Note: the PDK is modified. The flow below ran on ASAP7 with modified .lib files, in which the cells' delays, pin capacitances and power were randomly rescaled. The results are therefore not those of the original ASAP7. The other PDK files (.lef, .gds, wire RC) are unchanged.

===== src/rtl/instruction_memory_loader.sv =====
// Streams a length-prefixed byte image into instruction memory as big-endian
// 32-bit words, holding the CPU fetch stage stalled for the whole session.
module instruction_memory_loader #(
  parameter int DEPTH      = 64,
  parameter int ADDR_WIDTH = 6
) (
  input  logic                  clock,
  input  logic                  reset_n,
  input  logic                  start,
  input  logic                  abort,
  input  logic                  byte_valid,
  input  logic [7:0]            byte_data,
  output logic                  byte_ready,
  output logic                  mem_we,
  output logic [ADDR_WIDTH-1:0] mem_addr,
  output logic [31:0]           mem_data,
  output logic                  cpu_hold,
  output logic                  load_done,
  output logic                  load_error
);

  typedef enum logic [1:0] {IDLE, HEADER, LOAD, DONE} state_t;

  state_t                state, state_nxt;
  logic [ADDR_WIDTH-1:0] word_idx;
  logic [ADDR_WIDTH-1:0] last_idx;
  logic [1:0]            byte_idx;
  logic [23:0]           partial_p0;
  logic                  active;
  logic                  xfer;
  logic                  word_fire;

  // Header byte to index of the final word: 0 or anything past DEPTH means a full load.
  function automatic logic [ADDR_WIDTH-1:0] sat_last_idx(input logic [7:0] hdr);
    int n;
    n = int'(hdr);
    if ((n == 0) || (n > DEPTH)) n = DEPTH;
    return ADDR_WIDTH'(n - 1);
  endfunction

  assign active    = (state == HEADER) || (state == LOAD);
  assign xfer      = byte_valid && byte_ready;
  assign word_fire = (state == LOAD) && xfer && (byte_idx == 2'd3) && !abort;

  always_ff @(posedge clock or negedge reset_n) begin
    if (!reset_n) state <= IDLE;
    else          state <= state_nxt;
  end

  always_comb begin
    state_nxt = state;
    case (state)
      IDLE:    if (start) state_nxt = HEADER;
      HEADER: begin
        if (abort)     state_nxt = IDLE;
        else if (xfer) state_nxt = LOAD;
      end
      LOAD: begin
        if (abort)                                  state_nxt = IDLE;
        else if (word_fire && (word_idx == last_idx)) state_nxt = DONE;
      end
      DONE:    state_nxt = IDLE;
      default: state_nxt = IDLE;
    endcase
  end

  // Hold stays up through the error pulse so the CPU never restarts mid-abort.
  always_comb begin
    byte_ready = active;
    load_done  = (state == DONE);
    cpu_hold   = (state != IDLE) || load_error;
  end

  // Stage p0: byte assembly and indices; stage p1: registered memory write.
  always_ff @(posedge clock or negedge reset_n) begin
    if (!reset_n) begin
      word_idx   <= '0;
      last_idx   <= '0;
      byte_idx   <= '0;
      partial_p0 <= '0;
      mem_we     <= 1'b0;
      mem_addr   <= '0;
      mem_data   <= '0;
      load_error <= 1'b0;
    end else begin
      mem_we     <= word_fire;
      load_error <= active && abort;
      if (word_fire) begin
        mem_addr <= word_idx;
        mem_data <= {partial_p0, byte_data};
      end
      case (state)
        IDLE: begin
          if (start) begin
            word_idx   <= '0;
            byte_idx   <= '0;
            partial_p0 <= '0;
          end
        end
        HEADER: begin
          if (!abort && xfer) begin
            last_idx <= sat_last_idx(byte_data);
            word_idx <= '0;
            byte_idx <= '0;
          end
        end
        LOAD: begin
          if (!abort && xfer) begin
            if (byte_idx == 2'd3) begin
              byte_idx <= '0;
              if (word_idx != last_idx) word_idx <= word_idx + ADDR_WIDTH'(1);
            end else begin
              byte_idx   <= byte_idx + 2'd1;
              partial_p0 <= {partial_p0[15:0], byte_data};
            end
          end
        end
        default: ;
      endcase
    end
  end

endmodule


===== config.mk =====
export PLATFORM = asap7
export DESIGN_NAME = instruction_memory_loader
export DESIGN_NICKNAME = d
export VERILOG_FILES = /design/src/rtl/instruction_memory_loader.sv
export SDC_FILE = /design/constraint.sdc
export NUM_CORES = 1
export LEC_CHECK = 0
export BUFFER_PORTS_ARGS = -buffer_cell BUFx2_ASAP7_75t_R
export CORE_MARGIN = 1
export CORE_UTILIZATION = 40
export CORNER = TC
export CTS_CLUSTER_SIZE = 28
export DETAILED_ROUTE_END_ITERATION = 10
export PLACE_DENSITY = 0.71
export SLEW_MARGIN = 20
export SYNTH_ARGS = -nofsm -noshare
export SYNTH_HDL_FRONTEND = slang
export SYNTH_SLANG_ARGS = --single-unit
export TC_NLDM_LIB_FILES = /design/modified/asap7sc7p5t_AO_RVT_TT_nldm_211120.lib /design/modified/asap7sc7p5t_INVBUF_RVT_TT_nldm_220122.lib /design/modified/asap7sc7p5t_OA_RVT_TT_nldm_211120.lib /design/modified/asap7sc7p5t_SIMPLE_RVT_TT_nldm_211120.lib /design/modified/asap7sc7p5t_SEQ_RVT_TT_nldm_220123.lib

===== constraint.sdc =====
# times in ps, capacitances in fF
create_clock -name clock -period 425 [get_ports clock]
set_input_delay 42.5 -clock clock [delete_from_list [all_inputs] [get_ports clock]]
set_output_delay 42.5 -clock clock [all_outputs]
set_load 0.5 [all_outputs]

===== asap7_excerpts/config.mk =====
# Excerpt of asap7/config.mk
# A value set with ?= is a default, which the design's own settings replace.
export DONT_USE_CELLS          = *x1p*_ASAP7* *xp*_ASAP7*
export DONT_USE_CELLS          += SDF* ICG*
export PLACE_DENSITY ?= 0.60
export MIN_ROUTING_LAYER       ?= M2
export MIN_CLK_ROUTING_LAYER   ?= M4
export MAX_ROUTING_LAYER       ?= M7

===== asap7_excerpts/tech.lef =====
# Excerpt of asap7/lef/asap7_tech_1x_201209.lef
LAYER M1
  TYPE ROUTING ;
  DIRECTION VERTICAL ;
  PITCH 0.036 ;
  WIDTH 0.018 ;
END M1
LAYER M2
  TYPE ROUTING ;
  DIRECTION HORIZONTAL ;
  WIDTH 0.018 ;
  PITCH 0.045 0.036 ;
END M2
LAYER M3
  TYPE ROUTING ;
  DIRECTION VERTICAL ;
  PITCH 0.036 ;
  WIDTH 0.018 ;
END M3
LAYER M4
  TYPE ROUTING ;
  DIRECTION HORIZONTAL ;
  PITCH 0.048 ;
  WIDTH 0.024 ;
END M4
LAYER M5
  TYPE ROUTING ;
  DIRECTION VERTICAL ;
  PITCH 0.048 ;
  WIDTH 0.024 ;
END M5
LAYER M6
  TYPE ROUTING ;
  DIRECTION HORIZONTAL ;
  PITCH 0.064 ;
  WIDTH 0.032 ;
END M6
LAYER M7
  TYPE ROUTING ;
  DIRECTION VERTICAL ;
  PITCH 0.064 ;
  WIDTH 0.032 ;
  TYPE ROUTING ;
  DIRECTION VERTICAL ;
END M7
# Excerpt of asap7/lef/asap7sc7p5t_28_R_1x_220121a.lef
SITE asap7sc7p5t
  CLASS CORE ;
  SIZE 0.054 BY 0.270 ;
END asap7sc7p5t

===== asap7_excerpts/setRC.tcl =====
# Excerpt of asap7/setRC.tcl
# kohm/um and fF/um, for estimates until the routed wires are extracted.
set_layer_rc -layer M2 -resistance 4.62311E-02 -capacitance 1.84542E-01
set_layer_rc -layer M3 -resistance 3.63251E-02 -capacitance 1.53955E-01
set_layer_rc -layer M4 -resistance 2.03083E-02 -capacitance 1.89434E-01
set_layer_rc -layer M5 -resistance 1.93005E-02 -capacitance 1.71593E-01
set_layer_rc -layer M6 -resistance 1.18619E-02 -capacitance 1.76146E-01
set_layer_rc -layer M7 -resistance 1.25311E-02 -capacitance 1.47030E-01
set_wire_rc -signal -resistance 3.23151E-02 -capacitance 1.73323E-01
set_wire_rc -clock -resistance 5.13971E-02 -capacitance 1.44549E-01

===== asap7_excerpts/modified/cells.lib =====
/* Modified .lib (not the original ASAP7 values) */
/* Excerpt of the modified library that the flow read. Cells: for some kinds of gate, the type with
   the most instances after synthesis (run 1). It also covers part of the worst setup path after
   layout (run 1). Delay tables are given for some arcs of that path, cut to the rows and columns
   near its slews and loads. Where several tables fit an arc's edges, the slowest sets its delay;
   tables that set no delay on this path are left out. The other tables are samples, cut to their
   first index points. All files have the units and conditions of the first. Everything else is left
   out. */
/* /design/modified/asap7sc7p5t_AO_RVT_TT_nldm_211120.lib (modified) */
library (asap7sc7p5t_AO_RVT_TT_nldm_211120) {
  delay_model : table_lookup;
  capacitive_load_unit (1,ff);
  leakage_power_unit : "1pW";
  time_unit : "1ps";
  voltage_unit : "1V";
  input_threshold_pct_fall : 50;
  input_threshold_pct_rise : 50;
  nom_voltage : 0.7;
  output_threshold_pct_fall : 50;
  output_threshold_pct_rise : 50;
  slew_lower_threshold_pct_fall : 10;
  slew_lower_threshold_pct_rise : 10;
  slew_upper_threshold_pct_fall : 90;
  slew_upper_threshold_pct_rise : 90;
  lu_table_template (delay_template_7x7_x1) {
    variable_1 : input_net_transition;
    variable_2 : total_output_net_capacitance;
  }
  cell (AO21x1_ASAP7_75t_R) {
    area : 0.08748;
    leakage_power () {
      value : 110.413;
    }
    pin (Y) {
      direction : output;
      function : "(A1 * A2) + (B)";
      max_capacitance : 46.08;
    }
    pin (A1) {
      direction : input;
      capacitance : 0.639429;
    }
    pin (A2) {
      direction : input;
      capacitance : 0.655523;
    }
    pin (B) {
      direction : input;
      capacitance : 0.656348;
    }
  }
  cell (AO221x1_ASAP7_75t_R) {
    area : 0.1458;
    pin (Y) {
      direction : output;
      function : "(A1 * A2) + (B1 * B2) + (C)";
      max_capacitance : 46.08;
      timing () {
        related_pin : "B2";
        timing_sense : positive_unate;
        timing_type : combinational;
        when : "(A1 * !A2 * B1 * !C)";
        cell_fall (delay_template_7x7_x1) {
          index_1 ("20, 40, 80, 160");
          index_2 ("1.44, 2.88");
          values ( \
            "48.5495, 56.7624", \
            "56.6687, 64.8698", \
            "68.9249, 77.3152", \
            "85.6431, 94.1513" \
          );
        }
      }
    }
    pin (A1) {
      direction : input;
      capacitance : 0.542696;
    }
    pin (A2) {
      direction : input;
      capacitance : 0.503247;
    }
    pin (B1) {
      direction : input;
      capacitance : 0.595511;
    }
    pin (B2) {
      direction : input;
      capacitance : 0.557697;
    }
    pin (C) {
      direction : input;
      capacitance : 0.553907;
    }
  }
}
/* /design/modified/asap7sc7p5t_INVBUF_RVT_TT_nldm_220122.lib (modified) */
library (asap7sc7p5t_INVBUF_RVT_TT_nldm_211120) {
  lu_table_template (delay_template_7x7_x1) {
    variable_1 : input_net_transition;
    variable_2 : total_output_net_capacitance;
  }
  power_lut_template (power_template_7x7_x1) {
    variable_1 : input_transition_time;
    variable_2 : total_output_net_capacitance;
  }
  cell (BUFx2_ASAP7_75t_R) {
    area : 0.0729;
    leakage_power () {
      value : 175.99;
    }
    pin (Y) {
      direction : output;
      function : "A";
      max_capacitance : 92.16;
      timing () {
        related_pin : "A";
        timing_sense : positive_unate;
        timing_type : combinational;
        cell_rise (delay_template_7x7_x1) {
          index_1 ("5, 10");
          index_2 ("1.44, 2.88, 5.76");
          values ( \
            "20.0527, 23.9788, 31.0536", \
            "22.1577, 26.0013, 33.2057" \
          );
        }
      }
    }
    pin (A) {
      direction : input;
      capacitance : 0.560993;
    }
  }
  cell (INVx1_ASAP7_75t_R) {
    area : 0.04374;
    leakage_power () {
      value : 55.7631;
    }
    pin (Y) {
      direction : output;
      function : "!A";
      max_capacitance : 46.08;
      timing () {
        related_pin : "A";
        timing_sense : negative_unate;
        timing_type : combinational;
        cell_fall (delay_template_7x7_x1) {
          index_1 ("20, 40");
          index_2 ("2.88, 5.76");
          values ( \
            "29.0747, 43.7613", \
            "38.8415, 55.3774" \
          );
        }
      }
      internal_power () {
        related_pin : "A";
        rise_power (power_template_7x7_x1) {
          index_1 ("5, 10, 20");
          index_2 ("0.72, 1.44");
          values ( \
            "0.10334, 0.106043", \
            "0.0988014, 0.101352", \
            "0.0972102, 0.0988227" \
          );
        }
      }
    }
    pin (A) {
      direction : input;
      capacitance : 0.483544;
    }
  }
}
/* /design/modified/asap7sc7p5t_OA_RVT_TT_nldm_211120.lib (modified) */
library (asap7sc7p5t_OA_RVT_TT_nldm_211120) {
  lu_table_template (delay_template_7x7_x1) {
    variable_1 : input_net_transition;
    variable_2 : total_output_net_capacitance;
  }
  power_lut_template (power_template_7x7_x1) {
    variable_1 : input_transition_time;
    variable_2 : total_output_net_capacitance;
  }
  cell (OA211x2_ASAP7_75t_R) {
    area : 0.11664;
    pin (Y) {
      direction : output;
      function : "(A1 * B * C) + (A2 * B * C)";
      max_capacitance : 92.16;
      timing () {
        related_pin : "C";
        timing_sense : positive_unate;
        timing_type : combinational;
        when : "(A1 * A2 * B)";
        cell_fall (delay_template_7x7_x1) {
          index_1 ("20, 40, 80, 160");
          index_2 ("1.44, 2.88");
          values ( \
            "48.4196, 53.1048", \
            "57.2401, 61.9184", \
            "73.705, 78.4594", \
            "99.4738, 104.76" \
          );
        }
      }
    }
    pin (A1) {
      direction : input;
      capacitance : 0.561306;
    }
    pin (A2) {
      direction : input;
      capacitance : 0.594444;
    }
    pin (B) {
      direction : input;
      capacitance : 0.452884;
    }
    pin (C) {
      direction : input;
      capacitance : 0.465122;
    }
  }
  cell (OA21x2_ASAP7_75t_R) {
    area : 0.10206;
    leakage_power () {
      value : 257.842;
    }
    pin (Y) {
      direction : output;
      function : "(A1 * B) + (A2 * B)";
      max_capacitance : 92.16;
      internal_power () {
        related_pin : "B";
        when : "(!A1 * A2)";
        rise_power (power_template_7x7_x1) {
          index_1 ("5, 10");
          index_2 ("1.44, 2.88");
          values ( \
            "0.168199, 0.176327", \
            "0.164614, 0.172497" \
          );
        }
      }
    }
    pin (A1) {
      direction : input;
      capacitance : 0.637887;
    }
    pin (A2) {
      direction : input;
      capacitance : 0.672625;
    }
    pin (B) {
      direction : input;
      capacitance : 0.658552;
    }
  }
}
/* /design/modified/asap7sc7p5t_SIMPLE_RVT_TT_nldm_211120.lib (modified) */
library (asap7sc7p5t_SIMPLE_RVT_TT_nldm_211120) {
  lu_table_template (delay_template_7x7_x1) {
    variable_1 : input_net_transition;
    variable_2 : total_output_net_capacitance;
  }
  cell (AND3x1_ASAP7_75t_R) {
    area : 0.08748;
    leakage_power () {
      value : 96.7296;
    }
    pin (Y) {
      direction : output;
      function : "(A * B * C)";
      max_capacitance : 46.08;
      timing () {
        related_pin : "A";
        timing_sense : positive_unate;
        timing_type : combinational;
        cell_rise (delay_template_7x7_x1) {
          index_1 ("5, 10");
          index_2 ("0.72, 1.44");
          values ( \
            "23.6555, 27.7404", \
            "25.0549, 29.191" \
          );
        }
      }
    }
    pin (A) {
      direction : input;
      capacitance : 0.454111;
    }
    pin (B) {
      direction : input;
      capacitance : 0.425822;
    }
    pin (C) {
      direction : input;
      capacitance : 0.425263;
    }
  }
  cell (NAND2x1_ASAP7_75t_R) {
    area : 0.08748;
    leakage_power () {
      value : 135.029;
    }
    pin (Y) {
      direction : output;
      function : "(!A) + (!B)";
      max_capacitance : 46.08;
      timing () {
        related_pin : "A";
        timing_sense : negative_unate;
        timing_type : combinational;
        cell_rise (delay_template_7x7_x1) {
          index_1 ("5, 10");
          index_2 ("0.72, 1.44, 2.88");
          values ( \
            "10.9997, 14.1418, 20.2702", \
            "12.818, 16.0632, 22.1712" \
          );
        }
      }
    }
    pin (A) {
      direction : input;
      capacitance : 1.03969;
    }
    pin (B) {
      direction : input;
      capacitance : 1.03985;
    }
  }
  cell (NOR2x1_ASAP7_75t_R) {
    area : 0.08748;
    leakage_power () {
      value : 131.3;
    }
    pin (Y) {
      direction : output;
      function : "(!A * !B)";
      max_capacitance : 46.08;
      timing () {
        related_pin : "A";
        timing_sense : negative_unate;
        timing_type : combinational;
        cell_rise (delay_template_7x7_x1) {
          index_1 ("5, 10");
          index_2 ("0.72, 1.44");
          values ( \
            "16.903, 22.0127", \
            "19.6414, 24.7915" \
          );
        }
      }
    }
    pin (A) {
      direction : input;
      capacitance : 0.791074;
    }
    pin (B) {
      direction : input;
      capacitance : 0.803572;
    }
  }
  cell (OR2x2_ASAP7_75t_R) {
    area : 0.08748;
    leakage_power () {
      value : 223.777;
    }
    pin (Y) {
      direction : output;
      function : "(A) + (B)";
      max_capacitance : 92.16;
    }
    pin (A) {
      direction : input;
      capacitance : 0.516851;
    }
    pin (B) {
      direction : input;
      capacitance : 0.531179;
    }
  }
  cell (OR4x2_ASAP7_75t_R) {
    area : 0.11664;
    pin (Y) {
      direction : output;
      function : "(A) + (B) + (C) + (D)";
      max_capacitance : 92.16;
      timing () {
        related_pin : "D";
        timing_sense : positive_unate;
        timing_type : combinational;
        cell_fall (delay_template_7x7_x1) {
          index_1 ("20, 40, 80");
          index_2 ("2.88, 5.76");
          values ( \
            "88.0602, 100.384", \
            "93.6622, 105.945", \
            "103.092, 115.584" \
          );
        }
      }
    }
    pin (A) {
      direction : input;
      capacitance : 0.606137;
    }
    pin (B) {
      direction : input;
      capacitance : 0.562609;
    }
    pin (C) {
      direction : input;
      capacitance : 0.55929;
    }
    pin (D) {
      direction : input;
      capacitance : 0.577053;
    }
  }
  cell (TIEHIx1_ASAP7_75t_R) {
    area : 0.04374;
    leakage_power () {
      value : 0.94698;
    }
    pin (H) {
      direction : output;
      function : "1";
    }
  }
  cell (XOR2x2_ASAP7_75t_R) {
    area : 0.16038;
    leakage_power () {
      value : 244.081;
    }
    pin (Y) {
      direction : output;
      function : "(A * !B) + (!A * B)";
      max_capacitance : 92.16;
      timing () {
        related_pin : "A";
        timing_sense : positive_unate;
        timing_type : combinational;
        when : "!B";
        cell_rise (delay_template_7x7_x1) {
          index_1 ("5, 10, 20");
          index_2 ("1.44, 2.88, 5.76");
          values ( \
            "25.0851, 29.3394, 36.6306", \
            "26.3987, 30.6501, 37.9412", \
            "28.8345, 33.0661, 40.3318" \
          );
        }
      }
    }
    pin (A) {
      direction : input;
      capacitance : 0.727461;
    }
    pin (B) {
      direction : input;
      capacitance : 0.767904;
    }
  }
}
/* /design/modified/asap7sc7p5t_SEQ_RVT_TT_nldm_220123.lib (modified) */
library (asap7sc7p5t_SEQ_RVT_TT_nldm_220123) {
  lu_table_template (delay_template_7x7) {
    variable_1 : input_net_transition;
    variable_2 : total_output_net_capacitance;
  }
  power_lut_template (passive_power_template_7x1) {
    variable_1 : input_transition_time;
  }
  cell (DFFASRHQNx1_ASAP7_75t_R) {
    area : 0.37908;
    leakage_power () {
      value : 285.669;
    }
    pin (QN) {
      direction : output;
      function : "IQN";
      max_capacitance : 46.08;
      timing () {
        related_pin : "CLK";
        timing_sense : non_unate;
        timing_type : rising_edge;
        cell_rise (delay_template_7x7) {
          index_1 ("20, 40");
          index_2 ("1.44, 2.88");
          values ( \
            "62.184, 70.7948", \
            "67.8028, 76.4247" \
          );
        }
      }
    }
    pin (CLK) {
      direction : input;
      capacitance : 0.41198;
      internal_power () {
        when : "(!D * !RESETN * !SETN * !QN)";
        rise_power (passive_power_template_7x1) {
          index_1 ("5, 10");
          values ( \
            "0.272354, 0.26939" \
          );
        }
      }
    }
    pin (D) {
      direction : input;
      capacitance : 0.499894;
    }
    pin (RESETN) {
      direction : input;
      capacitance : 0.658413;
    }
    pin (SETN) {
      direction : input;
      capacitance : 0.960711;
    }
    ff (IQN,IQNN) {
      clear : "!SETN";
      clocked_on : "CLK";
      next_state : "!D";
      preset : "!RESETN";
    }
  }
}

(results with the modified .lib)
* After elaboration in Yosys (flattened, before gate mapping)
Cells that the tools add are included. Widths: inputs -> output; s select.
Word-level totals: output and inout bits 43, register bits after elaboration 80
Operators by class: $add $sub $neg 3, reduce and logical (&&, ||, !) cells 21, mux-type cells 24, eq/ne operators 14, order comparisons 1
Operators by type and width (number):
- $mux 24 | 3
- $mux 6 | 8
- $pmux 24 s2 | 1
- $mux 2 | 9
- $pmux 6 s3 | 1
- $gt 8x7->1 const B | 1
- $logic_not 8->1 | 1
- $ne 2x1->1 const B | 4
- $pmux 2 s4 | 1
- $reduce_and 4->1 | 2
- $logic_and 1x1->1 | 7
- $add 6x1->6 const B | 1
- $eq 2x2->1 const B | 3
- $eq 6x6->1 | 1
- $ne 6x6->1 | 1
- $pmux 2 s3 | 1
- $reduce_and 6->1 | 1
- $sub 6x2->6 const B | 1
- $ne 2x2->1 const B | 2
- $reduce_bool 2->1 | 2
- $logic_or 1x1->1 | 3
- $ne 3x2->1 const B | 1
- $ne 3x3->1 const B | 1
- $reduce_and 3->1 | 1
- 6 further kinds | 6

* Depth between registers and ports, before layout
Gate-level depths: netlist (run 1).
word-level depth 10, depth in mapped cells 8, depth with buffers taken out 6

* Least setup slack after synthesis (run 1)
OpenSTA, ideal clock, no wires.
path kind reg2reg, from register word_idx[4], to register word_idx[5], stages on the path, launching flop included 6, arrival 329.0 ps, library setup time 26.2 ps, path slack 69.8 ps, buffers on the path 0, path through DFFASRHQNx1 XOR2x2 AO221x1 OR4x2 OA211x2 OAI22x1
On the way: word-level cells in the longest chain between the ends 5, elaborated cells between the ends (all ways) 8, classes of those cells add/sub (1); eq/ne (2); mux (4); reduce/logical (1)
Ends and longest elaborated chain:
- from (decl) | RTL line 25 | logic [ADDR_WIDTH-1:0] word_idx;
- from (signal assigned) | RTL line 111 | if (word_idx != last_idx) word_idx <= word_idx + ADDR_WIDTH'(1);
- $add 6x1->6 | RTL line 111
- $mux 6 | RTL line 111
- $mux 6 | RTL line 109 | if (byte_idx == 2'd3) begin
- $mux 6 | RTL line 108 | if (!abort && xfer) begin
- $pmux 6 s3 | RTL line 92 | case (state)
Parallel ways exist; a longest one is shown, timed or not. The select of a mux whose other input is x is not followed. A chain may end at the register's enable or synchronous reset.

* Worst setup path in the final report (run 1)
from register word_idx[1], to register word_idx[5]
The elaborated chain is that of the path after synthesis.

* Use of the excerpt's cells after synthesis (run 1)
Cells by type:
- DFFASRHQNx1 | number 80, total area 30.326 um2
- INVx1 | number 63, total area 2.756 um2
- OA21x2 | number 33, total area 3.368 um2
- AO21x1 | number 25, total area 2.187 um2
- NAND2x1 | number 22, total area 1.925 um2
- AND3x1 | number 13, total area 1.137 um2
- BUFx2 | number 11, total area 0.802 um2
- XOR2x2 | number 7, total area 1.123 um2
- OR2x2 | number 7, total area 0.612 um2
- NOR2x1 | number 4, total area 0.350 um2
- AO221x1 | number 2, total area 0.292 um2
- OA211x2 | number 2, total area 0.233 um2
- OR4x2 | number 1, total area 0.117 um2
- TIEHIx1 | number 1, total area 0.044 um2
- types not in the excerpt (22) | number 73, total area 9.404 um2
- total | number 344, total area 54.675 um2

* Cell delays on the worst setup path of the routed design (run 1)
Extracted parasitics: loads include the wires, and delays are computed at the effective capacitance, not at the whole load.
Launch: path kind reg2reg, clock arrival at the launching flip-flop 76.0 ps
Arcs:
- DFFASRHQNx1 | arc CLK to QN, transitions rise to rise, wire delay to the input 0.0 ps, input slew 28.3 ps, load 2.38 fF, cell delay 70.1 ps
- INVx1 | arc A to Y, transitions rise to fall, wire delay to the input 0.2 ps, input slew 35.6 ps, load 3.42 fF, cell delay 39.6 ps
- AO221x1 | arc B2 to Y, transitions fall to fall, wire delay to the input 0.3 ps, input slew 49.0 ps, load 2.77 fF, cell delay 66.8 ps
- OR4x2 | arc D to Y, transitions fall to fall, wire delay to the input 0.3 ps, input slew 36.9 ps, load 4.73 fF, cell delay 100.5 ps
- OA211x2 | arc C to Y, transitions fall to fall, wire delay to the input 0.5 ps, input slew 50.6 ps, load 1.66 fF, cell delay 62.2 ps
- OAI22x1 | arc A2 to Y, transitions fall to rise, wire delay to the input 0.2 ps, input slew 19.0 ps, load 0.70 fF, cell delay 16.4 ps
End of the path: arrival 433.2 ps, data required time 480.8 ps, path slack 47.5 ps

(results with the modified .lib)
==> key figures, run 1 <==
Outcome
  – Status: finished clean

Cells and area
  – Share of post-route cells with drive strength above 1: 0.313
  – Filler cell count: 692
  – # diodes: 0
  – # nets final: 503
  – Fin cells: about 580
  – Area Overhead vs Synth: 23.5%

Worst setup path
  – Crit-path max FO: 6
  – Setup CP Type: reg2reg
  – WP data required: 481 ps
  – Worst setup SP type: register
  – R2R Setup Slk: 48 ps
  – Worst r2r src: word_idx[1]
  – Critical Path Sink Type: register
  – Worst R2R End: word_idx[5]
  – Worst Reg-to-Reg Cells: 5
  – Crit path DAT: 433 ps

Synth
  – Yosys top cell area share: 0.555
  – Post-synth cell types: 36
  – Synth area leader: DFFASRHQNx1
  – Syn avg cell area: around 0.16 um2
  – Synth warnings: 1
  – Post-Synthesis Cells: between 300 and 400
  – Seq/Total Area, Yosys: 0.555
  – Asr flop ratio synth: 1.00
  – Yosys reg bits: 80
  – Primary FF master, synth: DFFASRHQNx1
  – Largest cells by area after synthesis: DFFASRHQNx1 55%, OA21x2 6.2%, OAI22x1 5.1%, INVx1 5.0%, AO21x1 4.0%
  – Synthesized area: 54.7 um2

Drt
  – M2 WL: 401 um
  – M3 wire len: ~480 um
  – Pre-antenna DRT Iters: 4
  – Initial drt markers: 135
  – Post-route antenna net violation count: 0
  – Via count: 3,618
  – WL per Instance: 1.73 um
  – DR WL M4: 95 um
  – DRC errors left: 0
  – Drt total wl: about 1000 um
  – Vias per Instance: 6.23
  – DR top layer: M5

Die
  – Die X: 13.7 um
  – # IOs: 56
  – # rows: 43
  – Die Y: 13.7 um
  – Die area: ~190 um2
  – Initial Utilization: 0.404
  – Core area: 135 um2

Placed design
  – Port Buffers: 55
  – Final Wtd Congestion: approximately 0.53
  – Cells after DPL: ~560
  – HPWL after DPL: 733 um

CTS
  – H-tree depth: 3
  – Max Root-Sink Buffers: 2
  – CTS tree: built
  – Clock Latency Late Sink: 78 ps
  – Sinks on Clock Net: 80
  – Num CTS Buffers: 9
  – Post_cts resized: 0
  – Clock transition at the registers of the reported paths: 28 ps
  – CTS root buffer: BUFx4

STA
  – Post-route clock period utilization: 0.888
  – Max-slew headroom: 0.318
  – Endpoints failing hold: 0
  – Min Tclk post-route: around 380 ps
  – Fmax: 2650 MHz
  – RSZ-0062 raised after global routing: false
  – Slew Viols, Final: 0
  – Endpoints failing setup: 0
  – Clock Skew: 5.75 ps
  – Worst-Margin Slew: between 200 and 250 ps
  – Final TNS setup: 0 ps

Hold path
  – Worst Hold Path EP: last_idx[0]
  – WHS Path Cells: 2
  – Worst min-delay path class: in2reg
  – Origin of the worst min-delay path: byte_data[0]

GRT
  – GRT Total Usage: 0.0693
  – Global-route wire length before repair: 1690 um
  – Largest net degree at the start of global routing: 81
  – GRT overflow: 0
  – Vias in the first global route: 3,373

Power
  – Max IR drop VDD: about 1.7 mV
  – LEAKAGE: 58.4 nW
  – Power density cells: 5020 nW/um2

Run
  – Max-cap violation count: 0
## how the worst max path moves through the flow
stage / slack [ps] / start / end / depth (start not counted)
2_1_floorplan: 70 / word_idx[4] / word_idx[5] / 5
3_3_place_gp: 64 / word_idx[4] / word_idx[5] / 5
3_5_place_dp: 58 / word_idx[1] / word_idx[5] / 5
4_1_cts: 53 / word_idx[1] / word_idx[5] / 5
5_1_grt: 42 / word_idx[1] / word_idx[5] / 5
6_report: 48 / word_idx[1] / word_idx[5] / 5
## through the flow
stage / power, mW / worst slack, ps / util / cell area, um2 / hold WS [ps]
2_1_floorplan: 0.187 / 69.8 / - / 58.1 / 21.1
5_1_grt: 0.352 / 41.8 / 0.499 / 67.5 / 0.174
4_1_cts: 0.340 / 52.6 / 0.496 / 67.2 / 0.204
6_report: 0.339 / 47.5 / 0.499 / 67.5 / 4.36
3_5_place_dp: 0.199 / 57.9 / 0.474 / 64.3 / 58.9
3_3_place_gp: 0.198 / 64.1 / 0.474 / 64.3 / 58.9
## registers in the layout, summed over array words and instances, names as in the netlist
name,count
word_idx,6
mem_we,1
last_idx,6
load_error,1
partial_p0,24
mem_data,32
byte_idx,2
state,2
mem_addr,6
## synth_stat cells (all sizes together), types with 2 or more instances
| cell | number |
|---|---|
| INV | 65 |
| AND4 | 5 |
| XNOR2 | 3 |
| XOR2 | 7 |
| AO221 | 2 |
| NAND2 | 23 |
| AND2 | 5 |
| OR3 | 5 |
| OA211 | 2 |
| BUF | 16 |
| OR2 | 7 |
| NOR2 | 6 |
| OA33 | 2 |
| AO22 | 8 |
| DFFASRHQN | 80 |
| OR4 | 3 |
| OA21 | 33 |
| OAI21 | 3 |
| AOI22 | 6 |
| AND3 | 13 |
| AO21 | 25 |
| OAI22 | 19 |
## cells by family after synthesis
logic type | Yosys count | synth area share
AOI/OAI and AO/OA | 103 | 0.220
buffers and inverters | 81 | 0.0773
DFF | 80 | 0.555
and+or+nand+nor | 69 | 0.118
xor gates and xnor gates | 10 | 0.0296
other | 1 | 0.000800
## power by group
group	total, mW	internal (mW)	switching (mW)
Combinational	0.0501	0.0184	0.0317
Clock	0.143	0.0630	0.0801
Sequential	0.146	0.139	0.00717
Total	0.339	0.220	0.119
## final cells by class
class | count | area (um2) | area share
Multi-Input combinational cell | 182 | 20.1 | 0.297
Sequential cell | 80 | 30.3 | 0.449
Inverter | 65 | 2.93 | 0.0434
Clock inverter | 5 | 1.18 | 0.0175
Timing Repair Buffer | 72 | 5.50 | 0.0814
Tap cell | 86 | 2.51 | 0.0371
Tie cell | 80 | 3.50 | 0.0518
Clock buffer | 11 | 1.50 | 0.0222
## routing by layer
layer  up-vias  GRT usage
M4          39     0.0248
M1        1352          -
M2        2016      0.162
M7           -          0
M3         211      0.132
M6           0          0
M5           0     0.0226
## placed cells by master (no fill, tap or decap), types with 8 or more instances in the layout
| cell type | synthesis | layout |
|---|---|---|
| BUFx2 | 11 | 63 |
| NAND2x1 | 22 | 22 |
| DFFASRHQNx1 | 80 | 80 |
| OA21x2 | 33 | 33 |
| AO22x1 | 8 | 8 |
| OAI22x1 | 19 | 19 |
| INVx1 | 63 | 63 |
| AO21x1 | 25 | 25 |
| BUFx4 | 0 | 9 |
| TIEHIx1 | 1 | 80 |
| AND3x1 | 13 | 13 |
## worst max-delay path: stages, from the launching register on
cell and delay [ps]:
DFFASRHQNx1 70, INVx1 40, AO221x1 67, OR4x2 100
OA211x2 62, OAI22x1 16
## timing repair
action,in CTS,in global routing
endpoints found under the hold margin,5,10
setup buffers,0,0
hold buffers,4,4
Power figures use the tool's default switching activity.
==> inputs of run 2 (changes only) <==
GPL_TIMING_DRIVEN = 0   (was not set)
PLACE_DENSITY = 0.73   (was 0.71)
clock period = 330 ps   (was 425 ps; I/O delays follow)
(results with the modified .lib)
==> run 2 against run 1 <==
Effect of this change:
- the run now ends with setup timing unresolved
- routed wire length rose by 4.9%
- setup slack lost 57 ps
- utilization increased by 2.3 points
==> key figures, run 2 (synthesis gave the netlist of run 1 again) <==
Outcome
  – Status: complete, but fails checks
  – Failing checks: setup timing

Worst setup path
  – Crit path DAT: 395 ps (-38 ps)
  – R2R Setup Slk: -9 ps (-57 ps)
  – Crit-path cells: XOR2x2, AO221x1, OR4x2, BUFx3, AND3x1, OAI22x1
  – Worst setup SP type: register
  – CP max stage cell: OR4x2
  – Crit-path max FO: 4 (-2)
  – Critical Path Sink Type: register
  – WP data required: 386 ps (-95 ps)
  – Setup CP Type: reg2reg
  – CP max stage delay: 94 ps (-7 ps)

Drt
  – DRC errors left: 0 (unchanged)
  – Pre-antenna DRT Iters: 4 (unchanged)
  – WL per Instance: 1.72 um (-0.59%)
  – Drt total wl: 1050 um (+4.9%)
  – Initial drt markers: 72 (-47%)
  – Post-route antenna net violation count: 0 (unchanged)
  – Via count: 3,749 (+3.6%)
  – Vias per Instance: 6.12 (-1.8%)

GRT
  – Largest net degree at the start of global routing: 36 (-56%)
  – GRT overflow: 0 (unchanged)
  – Vias in the first global route: 3,597 (+6.6%)
  – Global-route wire length before repair: 1770 um (+4.6%)
  – GRT Total Usage: 0.0715 (+0.00218)

STA
  – Min Tclk post-route: 339 ps (-38.3 ps)
  – Clock Skew: 4.60 ps (-1.14 ps)
  – Final worst slack: -9.17 ps (-56.7 ps)
  – Max-slew headroom: 0.748 (+0.430)
  – Slew Viols, Final: 0 (unchanged)
  – Fmax: 2950 MHz (+11%)
  – RSZ-0062 raised after global routing: true
  – Endpoints failing hold: 0 (unchanged)
  – Endpoints failing setup: 6 (+6)
  – Worst-Margin Slew: 80.7 ps (-137 ps)
  – Post-route clock period utilization: 1.03 (+0.140)

Cells and area
  – Share of post-route cells with drive strength above 1: 0.364 (+0.0512)
  – Biggest register: mem_data
  – # nets final: 536 (+6.6%)
  – Most frequent cells in the layout: 80 x DFFASRHQNx1, 80 x TIEHIx1, 73 x BUFx2, 61 x INVx1, 33 x OA21x2
  – Fin cells: 613 (+5.5%)
  – Largest registers: mem_data x32, partial_p0 x24
  – # diodes: 0 (unchanged)
  – Final Cell Area: 70.7 um2 (+4.6%)
  – Max reg flops: 32 (unchanged)
  – Area Overhead vs Synth: 29.2%

Placed design
  – Final Wtd Congestion: 0.535 (+0.55%)
  – HPWL after DPL: 759 um (+3.6%)
  – Placed instance area: 65.5 um2 (+2.0%)
  – Port Buffers: 54 (-1.8%)
  – Cells after DPL: 565 (+1.4%)

Die
  – Initial Utilization: 0.404 (unchanged)
  – Die X: 13.7 um (unchanged)
  – # rows: 43 (unchanged)
  – # IOs: 56 (unchanged)
  – Die Y: 13.7 um (unchanged)
  – Die area: 187 um2 (unchanged)
  – Core area: 135 um2 (unchanged)

CTS
  – Sinks on Clock Net: 80 (unchanged)
  – Num CTS Buffers: 9 (unchanged)
  – CTS root buffer: BUFx4
  – Clock Latency Late Sink: 76 ps (-2 ps)
  – CTS tree: built
  – H-tree depth: 3 (unchanged)
  – Clock transition at the registers of the reported paths: 27 ps (about the same)
  – Max Root-Sink Buffers: 2 (unchanged)

Power
  – Power density cells: 6300 nW/um2 (+25%)
  – Max IR drop VDD: 3.43 mV (+110%)
  – Total power: 0.445 mW (+31%)
  – LEAKAGE: 68.0 nW (+16%)

Hold path
  – Worst min-delay path class: in2reg

Run
  – Max-cap violation count: 0 (unchanged)
[run 2: cell types whose count changed in the layout (fill, tap and decap cells not counted), sizes merged]
cell and change:
BUF +35, CKINVDC -3
[run 2: power breakdown]
group	switching [mW]	internal (mW)	total, mW
Sequential	0.00688	0.179	0.186
Combinational	0.0454	0.0319	0.0773
Clock	0.0938	0.0880	0.182
Total	0.146	0.299	0.445
[run 2: final timing paths]
check                         startpoint              to  depth (start not counted)
min                                abort      load_error                          3
max                          last_idx[4]     word_idx[3]                          6
max reg2reg                  last_idx[4]     word_idx[3]                          6
min in group asynchronous        reset_n  partial_p0[22]                          4
max in group asynchronous        reset_n     last_idx[2]                          5
min reg2reg                partial_p0[5]  partial_p0[13]                          1
[run 2: critical path, delay by kind of cell, from the launching register on]
family	cells	cell delay, ps
and+or+nand+nor	2	114
xor gates and xnor gates	1	35
buffers and inverters	1	35
AOI/OAI and AO/OA	2	65
DFF	1	69
[run 2: routing by layer]
metal | vias up | global-route usage | wire, um
M5 | 2 | 0.0202 | 23
M7 | - | 0 | 0
M3 | 211 | 0.147 | 537
M1 | 1417 | - | -
M6 | 0 | 0 | 0
M4 | 42 | 0.0208 | 86
M2 | 2077 | 0.161 | 405
[run 2: cell type report]
class                      count  area (um2)
multi-input combinational    182        20.3
clock buffer                  13        1.79
tap                           86        2.51
tie                           80        3.50
clock inverter                 2       0.190
buffer                        16        1.65
timing repair buffer          89        7.41
inverter                      65        2.99
sequential                    80        30.3
fill                         675        64.8
[run 2: repair_timing]
item / in CTS / in global routing
pin swaps: 11 / 4
hold endpoints to repair: 28 / 2
gates cloned: 1 / 0
hold buffers: 13 / 2
gates resized for setup: 9 / 6
endpoints found under the setup margin: 71 / 66
setup buffers: 16 / 1
[run 2: per-stage QoR]
| step | setup slack (ps) | utilization | hold slack, ps | setup TNS [ps] |
|---|---|---|---|---|
| 6_report | -9.17 | 0.522 | 5.35 | -33.5 |
| 2_1_floorplan | -21.0 | - | 11.6 | -48.4 |
| 3_5_place_dp | -44.4 | 0.484 | 41.9 | -1241 |
| 5_1_grt | -16.0 | 0.522 | 0.368 | -73.0 |
| 3_3_place_gp | -41.1 | 0.479 | 58.0 | -1087 |
| 4_1_cts | -5.72 | 0.519 | 1.66 | -11.5 |
==> inputs of run 3 (changes only) <==
PLACE_DENSITY = not set   (was 0.73)
PLACE_DENSITY_LB_ADDON = 0.1   (was not set)
(results with the modified .lib)
==> run 3 against run 2 <==
Effect of this change:
- the run still ends with setup timing unresolved
- cell count down 0.65%
- critical path depth fell by 1
- global-route usage grew 0.18 points
- clock power fell by 22%
- maximum frequency shrank 0.92%
- total power shrank 9.0%
- largest power group unchanged
==> key figures, run 3 (synthesis gave the netlist of run 1 again) <==
GRT
  – Global-route wire length before repair: 1760 um (-0.28%)
  – Largest net degree at the start of global routing: 32 (-11%)
  – GRT Total Usage: 0.0733 (+0.00182)
  – GRT overflow: 0 (unchanged)
  – Vias in the first global route: 3,504 (-2.6%)

Cells and area
  – Filler cell count: 734 (+8.7%)
  – Fin cells: 609 (-0.65%)
  – Area Overhead vs Synth: 27.4%
  – # nets final: 533 (-0.56%)
  – Most frequent cells in the layout: 80 x DFFASRHQNx1, 80 x TIEHIx1, 75 x BUFx2, 64 x INVx1, 33 x OA21x2
  – # diodes: 0 (unchanged)
  – Max reg flops: 32 (unchanged)
  – Largest registers: mem_data x32, partial_p0 x24
  – Biggest register: mem_data
  – Share of post-route cells with drive strength above 1: 0.354 (-0.0106)

Run
  – Max-cap violation count: 0 (unchanged)

Drt
  – Initial drt markers: 118 (+64%)
  – Pre-antenna DRT Iters: 3 (-1)
  – M3 wire len: 524 um (-2.4%)
  – Post-route antenna net violation count: 0 (unchanged)
  – Drt total wl: 1080 um (+2.8%)
  – M2 WL: 460 um (+14%)
  – Via count: 3,757 (+0.21%)
  – DR WL M4: 64 um (-26%)
  – DR top layer: M5
  – DRC errors left: 0 (unchanged)
  – WL per Instance: 1.78 um (+3.4%)
  – Vias per Instance: 6.17 (+0.87%)

STA
  – Endpoints failing setup: 4 (-2)
  – Slew Viols, Final: 0 (unchanged)
  – WHS: 4.88 ps (-0.470 ps)
  – Final TNS setup: -28.9 ps (+4.61 ps)
  – Post-route clock period utilization: 1.04 (+0.00949)
  – Endpoints failing hold: 0 (unchanged)
  – Final worst slack: -12.3 ps (-3.13 ps)
  – Clock Skew: 4.73 ps (+0.129 ps)
  – Min Tclk post-route: 342 ps (+3.13 ps)
  – RSZ-0062 raised after global routing: true
  – Worst-Margin Slew: 147 ps (+66.0 ps)
  – Max-slew headroom: 0.542 (-0.206)
  – Fmax: 2920 MHz (-0.92%)

CTS
  – H-tree depth: 3 (unchanged)
  – Clock Latency Late Sink: 75 ps (about the same)
  – Max Root-Sink Buffers: 2 (unchanged)
  – Num CTS Buffers: 9 (unchanged)
  – CTS root buffer: BUFx4
  – CTS tree: built
  – Clock transition at the registers of the reported paths: 25 ps (-2 ps)
  – Sinks on Clock Net: 80 (unchanged)

Worst setup path
  – WP data required: 386 ps (about the same)
  – Critical Path Sink Type: register
  – Setup CP Type: reg2reg
  – Worst setup SP type: register
  – Crit-path max FO: 5 (+1)
  – Crit path DAT: 398 ps (+3 ps)

Power
  – LEAKAGE: 65.5 nW (-3.7%)
  – Power density cells: 5810 nW/um2 (-7.7%)
  – Total power: 0.405 mW (-9.0%)
  – Max IR drop VDD: 1.90 mV (-45%)

Die
  – Die Y: 13.7 um (unchanged)
  – Die X: 13.7 um (unchanged)
  – # IOs: 56 (unchanged)
  – Core area: 135 um2 (unchanged)
  – # rows: 43 (unchanged)
  – Initial Utilization: 0.404 (unchanged)
  – Die area: 187 um2 (unchanged)

Placed design
  – Final Wtd Congestion: 0.524 (-2.0%)
  – Setup WS pre-CTS: -43.1 ps (+1.24 ps)
  – Port Buffers: 54 (unchanged)
  – HPWL after DPL: 790 um (+4.0%)
  – Cells after DPL: 565 (unchanged)

Hold path
  – Worst min-delay path class: in2reg

Outcome
  – Status: complete, but fails checks
  – Failing checks: setup timing
run 3: path summary, 6_finish.rpt:
kind                                    start             end  slack (ps)  cells after the start
worst max-delay path              last_idx[4]     word_idx[5]         -12                      5
worst max register to register    last_idx[4]     word_idx[5]         -12                      5
min in group asynchronous             reset_n    mem_data[22]           7                      4
worst min-delay path             byte_data[0]     last_idx[0]           5                      3
max in group asynchronous             reset_n     last_idx[3]         250                      4
worst min register to register  partial_p0[5]  partial_p0[13]          55                      1
run 3: critical path, cell delays in order, from the launching register on:
cell	delay, ps
DFFASRHQNx1	68
XOR2x2	37
AO221x1	48
OR4x2	95
OA211x2	58
OAI22x1	16
run 3: power breakdown:
part / total (mW) / internal [mW] / switching, mW
Sequential: 0.186 / 0.179 / 0.00687
Clock: 0.142 / 0.0569 / 0.0851
Combinational: 0.0770 / 0.0314 / 0.0455
run 3: layout make-up:
cell class | count | area (um2) | share of cell area
flip-flops and latches | 80 | 30.3 | 0.435
multi-input cells | 182 | 20.3 | 0.291
tie cells | 80 | 3.50 | 0.0502
inverters | 65 | 2.99 | 0.0429
clock buffers | 11 | 1.24 | 0.0178
clock inverters | 3 | 0.131 | 0.00188
well taps | 86 | 2.51 | 0.0360
plain buffers | 16 | 1.62 | 0.0232
repair buffers | 86 | 7.06 | 0.101
run 3: per-layer routing:
metal / vias to the layer above / track usage
M6: 0 / 0
M3: 167 / 0.142
M7: - / 0
M2: 2145 / 0.171
M5: 0 / 0.0285
M4: 34 / 0.0198
M1: 1411 / -
run 3: timing repair:
| action | in CTS | in global routing |
|---|---|---|
| gates cloned | 1 | 0 |
| setup endpoints to repair | 69 | 21 |
| gates resized for setup | 10 | 5 |
| pin swaps | 7 | 5 |
| hold buffers | 14 | 1 |
| setup buffers | 13 | 1 |
| endpoints found under the hold margin | 43 | 1 |
run 3: through the flow:
stage,util,area (um2)
floorplan,-,58.4
global placement,0.479,64.9
detailed placement,0.483,65.4
CTS,0.512,69.4
global route,0.514,69.7
finish,0.514,69.7
